[src/rtl/fsm_prog_core_if.sv]
// fsm_prog_core_if: configuration, step and status bundle for fsm_prog_core.
//   master drives in_data, step_en, cfg_we, cfg_addr ({state, input}), cfg_ns, cfg_out, cfg_lock;
//   slave drives locked, cfg_err, state, out_data, trans_cnt.
interface fsm_prog_core_if #(
  parameter int IN_W  = 2,
  parameter int ST_W  = 2,
  parameter int OUT_W = 2,
  parameter int CNT_W = 8
);
  logic [IN_W-1:0]      in_data;
  logic                 step_en;
  logic                 cfg_we;
  logic [ST_W+IN_W-1:0] cfg_addr;
  logic [ST_W-1:0]      cfg_ns;
  logic [OUT_W-1:0]     cfg_out;
  logic                 cfg_lock;
  logic                 locked;
  logic                 cfg_err;
  logic [ST_W-1:0]      state;
  logic [OUT_W-1:0]     out_data;
  logic [CNT_W-1:0]     trans_cnt;
  modport master (
    output in_data, step_en, cfg_we, cfg_addr, cfg_ns, cfg_out, cfg_lock,
    input  locked, cfg_err, state, out_data, trans_cnt
  );
  modport slave (
    input  in_data, step_en, cfg_we, cfg_addr, cfg_ns, cfg_out, cfg_lock,
    output locked, cfg_err, state, out_data, trans_cnt
  );
endinterface

[src/rtl/fsm_prog_core.sv]
// fsm_prog_core: table-driven FSM, loaded while unlocked, stepped once locked.
//   clk, rst (async, active-high); bus (fsm_prog_core_if.slave) carries config, step and status.
//   Define FSM_PROG_TRANS_CNT_EN to build the saturating transition counter; otherwise trans_cnt is 0.
module fsm_prog_core #(
  parameter int              IN_W        = 2,
  parameter int              ST_W        = 2,
  parameter int              OUT_W       = 2,
  parameter logic [ST_W-1:0] RESET_STATE = '0,
  parameter int              CNT_W       = 8
) (
  input logic            clk,
  input logic            rst,
  fsm_prog_core_if.slave bus
);
  localparam int AW = ST_W + IN_W;
  localparam int N  = 1 << AW;
  typedef enum logic {CFG, RUN} phase_t;
  phase_t           r_phase;
  logic [ST_W-1:0]  r_ns [N];
  logic [OUT_W-1:0] r_tout [N];
  logic [ST_W-1:0]  r_state;
  logic [OUT_W-1:0] r_out;
  logic             r_err;
  logic [AW-1:0]    w_idx;
  logic [ST_W-1:0]  w_ns;
  assign w_idx = {r_state, bus.in_data};
  assign w_ns  = r_ns[w_idx];
  always_ff @(posedge clk or posedge rst)
    if (rst) begin
      r_phase <= CFG;
      r_state <= RESET_STATE;
      r_out   <= '0;
      r_err   <= 1'b0;
      for (int i = 0; i < N; i++) begin
        r_ns[i]   <= RESET_STATE;
        r_tout[i] <= '0;
      end
    end else if (r_phase == CFG) begin
      if (bus.cfg_we) begin
        r_ns[bus.cfg_addr]   <= bus.cfg_ns;
        r_tout[bus.cfg_addr] <= bus.cfg_out;
      end
      if (bus.cfg_lock) r_phase <= RUN;
    end else begin
      if (bus.cfg_we) r_err <= 1'b1;
      if (bus.step_en) begin
        r_state <= w_ns;
        r_out   <= r_tout[w_idx];
      end
    end
`ifdef FSM_PROG_TRANS_CNT_EN
  logic [CNT_W-1:0] r_cnt;
  always_ff @(posedge clk or posedge rst)
    if (rst) r_cnt <= '0;
    else if (r_phase == RUN && bus.step_en && w_ns != r_state && r_cnt != {CNT_W{1'b1}})
      r_cnt <= r_cnt + 1'b1;
  assign bus.trans_cnt = r_cnt;
`else
  assign bus.trans_cnt = {CNT_W{1'b0}};
`endif
  assign bus.locked   = (r_phase == RUN);
  assign bus.cfg_err  = r_err;
  assign bus.state    = r_state;
  assign bus.out_data = r_out;
endmodule

[src/flat_wrapper.sv]
// flat-port wrapper written by rule: the top's interface ports become plain ports
module fsm_prog_core_flat 
#(
  parameter int              IN_W        = 2,
  parameter int              ST_W        = 2,
  parameter int              OUT_W       = 2,
  parameter logic [ST_W-1:0] RESET_STATE = '0,
  parameter int              CNT_W       = 8
)
  (clk, rst, bus_in_data, bus_step_en, bus_cfg_we, bus_cfg_addr, bus_cfg_ns, bus_cfg_out, bus_cfg_lock, bus_locked, bus_cfg_err, bus_state, bus_out_data, bus_trans_cnt);
  fsm_prog_core_if #(.IN_W(IN_W), .ST_W(ST_W), .OUT_W(OUT_W), .CNT_W(CNT_W)) bus_i ();
  input logic clk;
  input logic rst;
  input wire logic [$bits(bus_i.in_data)-1:0] bus_in_data;
  input wire logic [$bits(bus_i.step_en)-1:0] bus_step_en;
  input wire logic [$bits(bus_i.cfg_we)-1:0] bus_cfg_we;
  input wire logic [$bits(bus_i.cfg_addr)-1:0] bus_cfg_addr;
  input wire logic [$bits(bus_i.cfg_ns)-1:0] bus_cfg_ns;
  input wire logic [$bits(bus_i.cfg_out)-1:0] bus_cfg_out;
  input wire logic [$bits(bus_i.cfg_lock)-1:0] bus_cfg_lock;
  output wire logic [$bits(bus_i.locked)-1:0] bus_locked;
  output wire logic [$bits(bus_i.cfg_err)-1:0] bus_cfg_err;
  output wire logic [$bits(bus_i.state)-1:0] bus_state;
  output wire logic [$bits(bus_i.out_data)-1:0] bus_out_data;
  output wire logic [$bits(bus_i.trans_cnt)-1:0] bus_trans_cnt;
  assign bus_i.in_data = bus_in_data;
  assign bus_i.step_en = bus_step_en;
  assign bus_i.cfg_we = bus_cfg_we;
  assign bus_i.cfg_addr = bus_cfg_addr;
  assign bus_i.cfg_ns = bus_cfg_ns;
  assign bus_i.cfg_out = bus_cfg_out;
  assign bus_i.cfg_lock = bus_cfg_lock;
  assign bus_locked = bus_i.locked;
  assign bus_cfg_err = bus_i.cfg_err;
  assign bus_state = bus_i.state;
  assign bus_out_data = bus_i.out_data;
  assign bus_trans_cnt = bus_i.trans_cnt;
  fsm_prog_core #(.IN_W(IN_W), .ST_W(ST_W), .OUT_W(OUT_W), .RESET_STATE(RESET_STATE), .CNT_W(CNT_W)) u_core (.clk(clk), .rst(rst), .bus(bus_i));
endmodule
[config.mk]
export PLATFORM = ihp-sg13g2
export DESIGN_NAME = fsm_prog_core_flat
export DESIGN_NICKNAME = d
export VERILOG_FILES = /design/src/rtl/fsm_prog_core_if.sv /design/src/rtl/fsm_prog_core.sv /design/src/flat_wrapper.sv
export SDC_FILE = /design/constraint.sdc
export NUM_CORES = 1
export LEC_CHECK = 0
export ABC_AREA = 1
export BUFFER_PORTS_ARGS = -buffer_cell sg13g2_buf_2
export CAP_MARGIN = 10
export CORE_UTILIZATION = 50
export CTS_CLUSTER_DIAMETER = 150
export DETAILED_ROUTE_END_ITERATION = 10
export PLACE_DENSITY = 0.71
export SETUP_SLACK_MARGIN = 0.1
export SYNTH_ARGS = -nofsm -noshare
export SYNTH_HDL_FRONTEND = slang
export SYNTH_SLANG_ARGS = --single-unit
[constraint.sdc]
create_clock -name clk -period 2.7 [get_ports clk]
set_clock_uncertainty 0.15 [all_clocks]
set_input_delay 0.54 -clock clk [delete_from_list [all_inputs] [get_ports clk]]
set_output_delay 0.54 -clock clk [all_outputs]
set_load 0.02 [all_outputs]
Yosys cells after proc, flatten, opt, wreduce, memory -nomap -nowiden

Cells that the tools add are included.

Bitwise operators: 3
Equal/unequal tests: 0
Shift-type cells: 0
Reductions and logical operators: 4
Divide/modulo/power cells: 0
$add $sub $neg: 0
Multiplexer cells: 12
Order comparisons: 3
Multiply operators: 0

Operators with widths:

| kind                                                       | number |
|---|---|
| bitwise mux 32 bit                                         | 2 |
| binary-select mux 2 bit (select 4 bit)                     | 2 |
| greater-or-equal comparator 5 bit, second input constant   | 2 |
| two-way mux 2 bit                                          | 5 |
| NOT 4 -> 5 bit                                             | 2 |
| demux 2 bit (select 4 bit)                                 | 1 |
| AND reduction 2 bit                                        | 3 |
| less-than comparator 5 x 1 -> 1 bit, second input constant | 1 |
| two-way mux 1 bit                                          | 2 |
| logical AND 1 bit                                          | 1 |
| NOT 1 bit                                                  | 1 |

Memories: 0
Bits in read-only memories: 0
Output and inout bits: 14
RAM bits: 0
Register bits: 70
Input port bits: 15
Latch bits: 0

Longest topological paths before layout

Gate-level depths: netlist of the first run.

Depth after elaboration: 6
Gate-level depth with buffers: 10

Worst setup path before layout of the first run

OpenSTA, ideal clock, no wires.

Kind: input port to flip-flop
From: in bus_cfg_addr[1]
To: reg u_core.r_ns[0] (netlist name)
Stages: 4
Required time: 2.419 ns
Path buffers: 0
Library setup time: 0.131 ns
Data arrival time: 1.041 ns
Path slack: 1.378 ns
Path through: inv_4 -> nor4_2 -> nand2_2 -> o21ai_1

Longest elaborated chain between the ends: 6
Elaborated cells between the ends (all ways): 7

Ends and longest elaborated chain:

| element                                                                                                               | RTL line            | RTL |
|---|---|---|
| start: declaration                                                                                                    | flat_wrapper.sv:17  | `input wire logic [$bits(bus_i.cfg_addr)-1:0] bus_cfg_addr;` |
| NOT 4 -> 5 bit (not written as such) *                                                                                | fsm_prog_core.sv:40 | `r_ns[bus.cfg_addr] <= bus.cfg_ns;` |
| greater-or-equal comparator 5 bit (not written as such) / less-than comparator 5 x 1 -> 1 bit (equally long branches) | fsm_prog_core.sv:40 |  |
| logical AND 1 bit (not written as such)                                                                               | fsm_prog_core.sv:40 |  |
| two-way mux 2 bit (not written as such)                                                                               | fsm_prog_core.sv:40 |  |
| demux 2 bit (select 4 bit) *                                                                                          | fsm_prog_core.sv:40 |  |
| bitwise mux 32 bit *                                                                                                  | fsm_prog_core.sv:40 |  |
| end signal: indexed assignment                                                                                        | fsm_prog_core.sv:40 |  |
| end: declaration                                                                                                      | fsm_prog_core.sv:19 | `logic [ST_W-1:0] r_ns [N];` |

Every way passes the cells marked *; elsewhere a longest branch is shown, timed or not.
A chain may end at the register's enable or synchronous reset.

Worst setup path in the final report of the first run

From: reg u_core.r_state[0], in the netlist u_core.bus.state[0]
To: out bus_state[0]

RTL lines:

| element                  | RTL line            | RTL |
|---|---|---|
| start: declaration       | fsm_prog_core.sv:21 | `logic [ST_W-1:0] r_state;` |
| start signal: assignment | fsm_prog_core.sv:47 | `r_state <= w_ns;` |
| end: declaration         | flat_wrapper.sv:23  | `output wire logic [$bits(bus_i.state)-1:0] bus_state;` |

No word-level cell between the ends.

==> results of run 1 <==
## synthesized netlist by cell type, drive strengths merged (3+ instances only)
cell type	count
a21oi	14
nand3	37
nand2	132
nand2b	13
dfrbpq	70
nor2	4
nor4	4
buf	22
o21ai	74
nor2b	3
inv	35
## logic make-up (layout without fill, tap and decap cells)
group	after synthesis	in the layout	share of synthesized area
other	1	8	0.00115
AO/OA/AOI/OAI	89	89	0.129
buffers and inverters	57	113	0.0646
AND/OR/NAND/NOR	195	195	0.260
flip-flops	70	70	0.545
## registers in the layout, summed over array words and instances, names as in the netlist
signal	flops
u_core.r_ns	32
u_core.bus.cfg_err	1
u_core.bus.out_data	2
u_core.bus.locked	1
u_core.bus.state	2
u_core.r_tout	32
## critical path, stage by stage, from the launching register on
cell	delay, ns
sg13g2_dfrbpq_1	0.26
sg13g2_buf_1	0.23
sg13g2_buf_1	0.22
sg13g2_buf_2	0.15
## per-layer routing
layer / share of wire / wire [µm]
Metal5: 0 / 0
Metal3: 0.46 / 5460
Metal4: 0.034 / 405
Metal2: 0.50 / 5960
## through the flow
step	std cells	hold slack [ns]	util	worst slack, ns	instance area (µm²)
2_1_floorplan	419	0.116	-	0.581	6340
3_3_place_gp	448	0.128	0.534	1.07	6550
3_5_place_dp	448	0.130	0.534	1.01	6550
4_1_cts	475	0.140	0.571	0.795	7000
5_1_grt	475	0.153	0.571	0.710	7000
6_report	475	0.138	0.571	0.810	7000
## layout make-up
class                   count  share of cell area
clock buffers              17              0.0560
clock inverters            10             0.00778
inverters                  35              0.0301
multi-input cells         284               0.349
flip-flops and latches     70               0.490
tie cells                   8             0.00830
repair buffers             51              0.0583
## power groups by stage
stage	combinational [mW]	sequential [mW]	clock (mW)
global placement	0.237	1.48	0
finish	0.243	1.47	0.751
CTS	0.242	1.47	0.760
detailed placement	0.241	1.48	0
floorplan	0.172	1.49	0
global route	0.271	1.47	0.807
## cell usage in the layout (no fill, tap or decap)
cell,n
sg13g2_inv_1,40
sg13g2_nand2_2,16
sg13g2_tielo,8
sg13g2_inv_4,3
sg13g2_nand2_1,116
sg13g2_dfrbpq_1,70
sg13g2_or2_1,1
sg13g2_buf_8,16
sg13g2_buf_4,1
sg13g2_a21o_1,1
sg13g2_o21ai_1,74
sg13g2_a21oi_1,14
sg13g2_nand3_1,37
sg13g2_buf_2,21
sg13g2_nor2_1,4
sg13g2_nand2b_1,13
sg13g2_nor4_2,4
sg13g2_inv_2,2
sg13g2_nand3b_1,1
sg13g2_buf_1,30
sg13g2_nor2b_1,3
## worst min path at each step
stage | from | to | slack [ns] | cells past startpoint
after global routing | u_core.r_tout[1] | u_core.r_tout[1] | 0.15 | 2
after global placement | u_core.r_ns[25] | u_core.r_ns[25] | 0.13 | 2
after floorplan | u_core.r_ns[22] | u_core.r_ns[22] | 0.12 | 2
final | u_core.r_tout[10] | u_core.r_tout[10] | 0.14 | 2
after CTS | u_core.r_tout[1] | u_core.r_tout[1] | 0.14 | 2
after detailed placement | u_core.r_tout[1] | u_core.r_tout[1] | 0.13 | 2
==> flow_metrics.tcl, run 1 <==
set metrics [dict create \
    antenna_found_initial 0 \
    report.final.hold_viol_count 0 \
    die-area_mm2 0.0217 \
    clk_transition_reported_paths_ns 0.03 \
    drt_first_pass_iters 4 \
    violations "fanout limit" \
    grt_usage 0.0773 \
    number_of_slew_limit_violations_in_the_final_report 0 \
    multiInputGateArea_mm2 0.00245 \
    regToRegStartpoint "u_core.bus.state[0]" \
    ys.warnings.count 1 \
    cts_setup_buffers 0 \
    worst_skew_pair.late_latency_ns 0.33 \
    antenna-diode-count 0 \
    crit_path_max_fanout 8 \
    layout.area.seq_mm2 0.00343 \
    worstSetupEndpointType "primary output" \
    fin_crit_sh 0.700 \
    synth_sequential_area_ratio 0.545 \
    crit_path_end "bus_state[0]" \
    internal_power_mw 1.98 \
    globalplace.congestion 0.511 \
    clk_pwr_share 0.305 \
    rsz0062_at_grt "no" \
    holdBufCountCts 0 \
    chipWidth_um 147 \
    design_power_total_mw 2.46 \
    drv_fanout 1 \
    max_freq_mhz 529 \
    vdd.ir_drop.worst_mv 3.77 \
    critical_path_class "reg2out" \
    row_count 29 \
    ctsHtreeMaxLevel 4 \
    number_of_drc_violations_after_detailed_routing 0 \
    filler_cell_count 684 \
    drt_wl_total_um 11800 \
    tap-cell-count 0 \
    power_density_mw_per_mm2 352 \
    drt-initial-drc-count 213 \
    cell_count_after_synthesis 412 \
    synth_top_cell_by_area "sg13g2_dfrbpq_1" \
    grt-ovfl-total 0 \
    initial_core_util 0.513 \
    cts_repair_resize_count 0 \
    grt_max_degree 17 \
    yosys_most_used_dff "sg13g2_dfrbpq_1" \
    via_per_inst 6.14 \
    root_buffer "sg13g2_buf_4" \
    seqPwrFrac 0.596 \
    ys_types 21 \
    antenna_violation_net_count_after_detailed_routing 0 \
    synth_area_leaders "sg13g2_dfrbpq_1 (55%), sg13g2_nand2_1 (13%), sg13g2_o21ai_1 (11%)" \
    synth.avg_cell_area_um2 15.3 \
    required_ns 2.01 \
    grt_use_metal4 0.00149 \
    metal3_usage 0.127 \
    timing_worst_slew_pin_value_ns 0.346 \
    design.final.nets 482 \
    status "complete, but fails checks" \
    crit_start "u_core.bus.state[0]" \
    ys_ff_latch 70 \
    post_route_cells_drive_above_1_share 0.133 \
    sum_of_negative_setup_slack_ns 0 \
    max-cap-violations 0 \
    reg2reg_depth 10 \
    grt.busiest_layer "Metal2" \
    synthesis.area_mm2 0.00629 \
    io_buffers 20 \
    cts_tree "done" \
    wire_length_of_the_first_global_routing_pass_um 18700 \
    r2r_setup_slack_ns 1.27 \
    setup_viol_count_final 0 \
    power.leakage_nw 358 \
    wl_per_cell_um 24.9 \
    power.share.switching 0.195 \
    post-synth-top-area-fraction 0.545 \
    via_count 2918 \
    pwr-share-comb 0.099 \
    total_cts_buffers 17 \
    vias_in_the_first_global_route 2967 \
    final.min_clock_period_ns 1.89 \
    area.growth.synth_to_final_pct 11.3 \
    clock_tree.buffer_depth 2 \
    power.net_switching_mw 0.479 \
    detailedPlacementHpwl_um 8920 \
    worstPathArrival_ns 1.20 \
    fp.dieH_um 147 \
    io_pins 29 \
    hold_class "reg2reg" \
    grt_use_metal2 0.188 \
    critical_path.reg2reg.endpoint "u_core.bus.out_data[1]" \
    startpoint_type "flip-flop" \
    clkSinkCount 70 \
    floorplan.core_area_mm2 0.0123 \
    maxSlewHeadroom 0.862 \
]
No activity file was read; power rests on OpenSTA's default activity.
==> run 2, diff against run 1 <==
- ABC_AREA: 1 -> 0
- PLACE_DENSITY: 0.71 -> 0.74
- clock period: 2.7 -> 1.55 ns (I/O delays scaled with it)
==> run 2 against run 1 <==
Compared with the run above: the flow still finishes with violations (fanout limit); clock-buffer cell count unchanged; critical path type unchanged; via count down 33%; synthesized cell count down 43%.
==> flow_metrics.tcl, run 2 <==
set metrics [dict create \
    cell_count_after_synthesis 235 \
    synth.avg_cell_area_um2 25.9 \
    crit_start "u_core.bus.state[1]" \
    worstSetupEndpointType "primary output" \
    initial_core_util 0.522 \
    largestRegisters "u_core.r_ns (32), u_core.r_tout (32)" \
    max_freq_mhz 733 \
    antenna_violation_net_count_after_detailed_routing 0 \
    crit_path_max_fanout 7 \
    ys_types 24 \
    fp.dieH_um 145 \
    vdd.ir_drop.worst_mv 6.06 \
    startpoint_type "flip-flop" \
    post_route_cells_drive_above_1_share 0.194 \
    maxSlewHeadroom 0.875 \
    ctsHtreeMaxLevel 4 \
    crit_path_cell_trace "buf_2, buf_2" \
    drv_fanout 1 \
    io_buffers 20 \
    wire_length_of_the_first_global_routing_pass_um 15600 \
    final_cell_mix "sg13g2_mux2_1 (73), sg13g2_dfrbpq_1 (70), sg13g2_buf_2 (26)" \
    synthesis.area_mm2 0.00608 \
    cell_family_with_the_largest_share_of_critical_path_delay "buffers and inverters" \
    critical_path.slowest_cell "sg13g2_dfrbpq_1" \
    design.final.nets 301 \
    synth_top_cell_by_area "sg13g2_dfrbpq_1" \
    tap-cell-count 0 \
    via_count 1945 \
    critical_path_class "reg2out" \
    ys_top_cells_by_count "sg13g2_mux2_1 (73), sg13g2_dfrbpq_1 (70), sg13g2_mux4_1 (15), sg13g2_buf_1 (13)" \
    grt_max_degree 17 \
    grt_usage 0.0686 \
    hold_class "in2reg" \
    vias_in_the_first_global_route 2195 \
    total_cts_buffers 17 \
    status "complete, but fails checks" \
    number_of_drc_violations_after_detailed_routing 0 \
    violations "fanout limit" \
    report.final.hold_viol_count 0 \
    ys.warnings.count 1 \
    row_count 28 \
    yosys.cell_count.top_type "sg13g2_mux2_1" \
    antenna_found_initial 0 \
    setup_viol_count_final 0 \
    chipWidth_um 145 \
    final.min_clock_period_ns 1.37 \
    drt_wl_total_um 9940 \
    area.growth.synth_to_final_pct 11.5 \
    drt_first_pass_iters 4 \
    fin_crit_sh 0.881 \
    root_buffer "sg13g2_buf_4" \
    antenna-diode-count 0 \
    synth_area_leaders "sg13g2_dfrbpq_1 (56%), sg13g2_mux2_1 (22%), sg13g2_mux4_1 (9.4%)" \
    critical_path_buffers_and_inverters 2 \
    synth_sequential_area_ratio 0.564 \
    timing_worst_slew_pin_value_ns 0.312 \
    holdCritStartpoint "bus_cfg_ns[1]" \
    number_of_slew_limit_violations_in_the_final_report 0 \
    clkSinkCount 70 \
    die-area_mm2 0.0211 \
    yosys_most_used_dff "sg13g2_dfrbpq_1" \
    critPathMaxStageDelay_ns 0.27 \
    clock_tree.buffer_depth 2 \
    drt-initial-drc-count 143 \
    sum_of_negative_setup_slack_ns 0 \
    clk_transition_reported_paths_ns 0.03 \
    cts_tree "done" \
    floorplan.core_area_mm2 0.0116 \
    post-synth-top-area-fraction 0.564 \
    rsz0062_at_grt "no" \
    worst_skew_pair.late_latency_ns 0.34 \
    standard_cell_area_after_detailed_placement_mm2 0.00630 \
    layout.cells.most_common "sg13g2_mux2_1" \
    io_pins 29 \
    design_area_mm2 0.00678 \
    globalplace.congestion 0.500 \
    via_per_inst 6.62 \
    wl_per_cell_um 33.8 \
    regToRegStartpoint "u_core.bus.locked" \
    required_ns 1.09 \
    power_density_mw_per_mm2 600 \
    detailedPlacementHpwl_um 7500 \
    power.leakage_nw 348 \
    grt-ovfl-total 0 \
    cts_setup_buffers 0 \
    max-cap-violations 0 \
    timing.critical_path.mode_cell "sg13g2_buf_2" \
    worstPathArrival_ns 0.91 \
    filler_cell_count 577 \
    ys_ff_latch 70 \
]
[run 2: layer usage]
layer   wire [µm]  vias up  part of all wire  global-route usage
Metal1          -     1006                 -                   -
Metal2       4980      918              0.50               0.163
Metal3       4830       21              0.49               0.116
Metal4        131        0             0.013            0.000872
Metal5          0        -                 0                   0
[run 2: area by class of cell]
class,count,area [µm²],share of cell area
Tie cell,8,58.1,0.00857
Sequential cell,70,3430,0.506
Multi-Input combinational cell,136,2360,0.348
Timing Repair Buffer,49,461,0.0680
Clock buffer,17,392,0.0578
Inverter,4,23.6,0.00348
Clock inverter,10,54.4,0.00803
[run 2: worst paths after layout]
check / to / slack, ns / cells after the start
worst max-delay path: bus_state[1] / 0.18 / 2
worst min-delay path: u_core.r_ns[1] / 0.04 / 2
worst max register to register: u_core.r_ns[5] / 0.28 / 4
worst min register to register: u_core.bus.cfg_err / 0.14 / 1
max in group asynchronous: u_core.r_tout[11] / 0.62 / 6
min in group asynchronous: u_core.r_ns[22] / 0.10 / 2
[run 2: power breakdown]
group | total, mW | switching [mW] | internal, mW
combinational | 0.249 | 0.113 | 0.136
clock | 1.30 | 0.504 | 0.797
sequential | 2.52 | 0.0251 | 2.49
[run 2: worst register-to-register path, stage delays in order, from the launching register on]
cell             delay (ns)
sg13g2_dfrbpq_1        0.25
sg13g2_nand2b_1        0.15
sg13g2_nor3_2          0.15
sg13g2_nor2b_2         0.25
sg13g2_mux2_1          0.20
[run 2: cell families (layout without fill, tap and decap cells)]
group                  Yosys count  in the layout  share of synthesized area
buffers and inverters           28             80                     0.0463
AND/OR/NAND/NOR                 43             43                     0.0675
AO/OA/AOI/OAI                    5              5                    0.00865
multiplexers                    88             88                      0.312
flip-flops                      70             70                      0.564
other                            1              8                    0.00119
[run 2: timing repair]
action	4_1_cts	5_1_grt
gates resized for setup	0	1
hold buffers	1	1
endpoints found under the setup margin	0	1
endpoints found under the hold margin	1	1
[run 2: stage by stage]
| step | hold WS (ns) | setup slack (ns) | cells | power [mW] | utilization |
|---|---|---|---|---|---|
| floorplan | 0.149 | 0.275 | 242 | 2.72 | - |
| global placement | 0.124 | 0.151 | 263 | 2.79 | 0.540 |
| detailed placement | 0.129 | 0.135 | 265 | 2.79 | 0.541 |
| CTS | 0.0138 | 0.101 | 293 | 4.08 | 0.581 |
| global route | 0.0174 | 0.100 | 294 | 4.19 | 0.583 |
| finish | 0.0447 | 0.185 | 294 | 4.07 | 0.583 |
==> run 3, diff against run 2 <==
- CORE_UTILIZATION: 50 -> 30
- PLACE_DENSITY: 0.74 -> not set
==> run 3 against run 2 <==
Compared with the run above: the run still ends with fanout limit unresolved; non-clock buffer count up 2; highest routed layer unchanged; largest power group unchanged; routed wire length up 6.5%; setup slack worse by 0.017 ns; critical endpoint unchanged; largest cell class unchanged; sequential share of layout area down 2.6 points; first-iteration DRC count down 38%; critical path depth unchanged; sequential power about the same; clock-buffer cell count unchanged.
==> flow_metrics.tcl, run 3 (same netlist as run 2, synthesis figures left out) <==
set metrics [dict create \
    cts_tree "done" \
    antenna-diode-count 0 \
    worst_skew_pair.late_latency_ns 0.30 \
    via_per_inst 6.55 \
    grt_usage 0.0491 \
    wl_per_cell_um 35.8 \
    largestRegisters "u_core.r_ns (32), u_core.r_tout (32)" \
    initial_core_util 0.307 \
    tap-cell-count 0 \
    worstPathArrival_ns 0.92 \
    cts_setup_buffers 0 \
    via_count 1938 \
    required_ns 1.09 \
    cts_repair_resize_count 0 \
    critical_path_class "reg2out" \
    io_buffers 20 \
    drt_wl_total_um 10600 \
    drt_first_pass_iters 4 \
    final.min_clock_period_ns 1.38 \
    globalplace.congestion 0.501 \
    area.growth.synth_to_final_pct 17.5 \
    reg2reg_depth 4 \
    design.final.nets 303 \
    rsz0062_at_grt "no" \
    critical_path.reg2reg.endpoint "u_core.r_tout[1]" \
    antenna_violation_net_count_after_detailed_routing 0 \
    ctsHtreeMaxLevel 4 \
    antenna_found_initial 0 \
    floorplan.core_area_mm2 0.0198 \
    clk_transition_reported_paths_ns 0.03 \
    regToRegStartpoint "u_core.bus.locked" \
    hold_class "in2reg" \
    post_route_cells_drive_above_1_share 0.179 \
    number_of_slew_limit_violations_in_the_final_report 0 \
    crit_path_max_fanout 7 \
    fin_util 0.360 \
    holdCritStartpoint "bus_cfg_lock" \
    hold_end "u_core.bus.locked" \
    wire_length_of_the_first_global_routing_pass_um 16300 \
    maxSlewHeadroom 0.890 \
    die-area_mm2 0.0314 \
    clkSinkCount 70 \
    r2r_setup_slack_ns 0.31 \
    total_cts_buffers 17 \
    root_buffer "sg13g2_buf_8" \
    row_count 37 \
    max_freq_mhz 723 \
    max-cap-violations 0 \
    final_cell_mix "sg13g2_mux2_1 (73), sg13g2_dfrbpq_1 (70), sg13g2_buf_1 (26)" \
    clock_tree.buffer_depth 2 \
    fp.dieH_um 177 \
    power.leakage_nw 841 \
    drv_fanout 1 \
    chipWidth_um 177 \
    setup_viol_count_final 0 \
    startpoint_type "flip-flop" \
    io_pins 29 \
    worstSetupEndpointType "primary output" \
    layout.cells.most_common "sg13g2_mux2_1" \
    report.final.hold_viol_count 0 \
    number_of_drc_violations_after_detailed_routing 0 \
    vdd.ir_drop.worst_mv 6.46 \
    grt-ovfl-total 0 \
    drt-initial-drc-count 89 \
    holdBufCountCts 0 \
    fin_crit_sh 0.892 \
    timing_worst_slew_pin_value_ns 0.277 \
    status "complete, but fails checks" \
    detailedPlacementHpwl_um 7790 \
    power_density_mw_per_mm2 698 \
    grt_max_degree 17 \
    sum_of_negative_setup_slack_ns 0 \
    vias_in_the_first_global_route 2247 \
    violations "fanout limit" \
    hold_depth 2 \
]
run 3: how the worst max path moves through the flow:
stage / startpoint / to / slack [ns]
2_1_floorplan: rst / u_core.bus.cfg_err / 0.27
3_3_place_gp: bus_in_data[0] / u_core.bus.state[0] / 0.12
3_5_place_dp: bus_in_data[0] / u_core.bus.state[0] / 0.09
4_1_cts: u_core.bus.state[1] / bus_state[1] / 0.17
5_1_grt: u_core.bus.state[1] / bus_state[1] / 0.12
6_report: u_core.bus.state[1] / bus_state[1] / 0.17
run 3: per-layer routing:
| metal | wire length [µm] | track usage | share of wire | vias to the layer above |
|---|---|---|---|---|
| Metal2 | 5400 | 0.114 | 0.51 | 920 |
| Metal1 | - | - | - | 1012 |
| Metal3 | 5140 | 0.0849 | 0.49 | 6 |
| Metal5 | 0 | 0 | 0 | - |
| Metal4 | 46 | 0 | 0.0043 | 0 |
run 3: stage by stage:
step	hold WS (ns)	power, mW	setup WS (ns)	cells	cell area [µm²]
global placement	0.125	2.79	0.124	269	6330
detailed placement	0.129	2.79	0.0873	269	6330
CTS	0.0169	5.00	0.168	296	7140
global route	0.0290	5.11	0.118	296	7140
finish	0.0339	4.98	0.167	296	7140
floorplan	0.149	2.72	0.275	242	6130
run 3: power breakdown:
group / internal [mW] / switching, mW
Combinational: 0.135 / 0.116
Clock: 1.56 / 0.643
Sequential: 2.50 / 0.0269
run 3: critical path, stage by stage, from the launching register on:
cell             delay [ns]
sg13g2_dfrbpq_1        0.30
sg13g2_buf_1           0.18
sg13g2_buf_2           0.14
run 3: area by class of cell:
type | count | area (µm²)
inverter | 4 | 23.6
timing repair buffer | 51 | 464
clock buffer | 17 | 749
fill | 1208 | 12700
multi-input combinational | 136 | 2360
clock inverter | 10 | 54.4
sequential | 70 | 3430
tie | 8 | 58.1
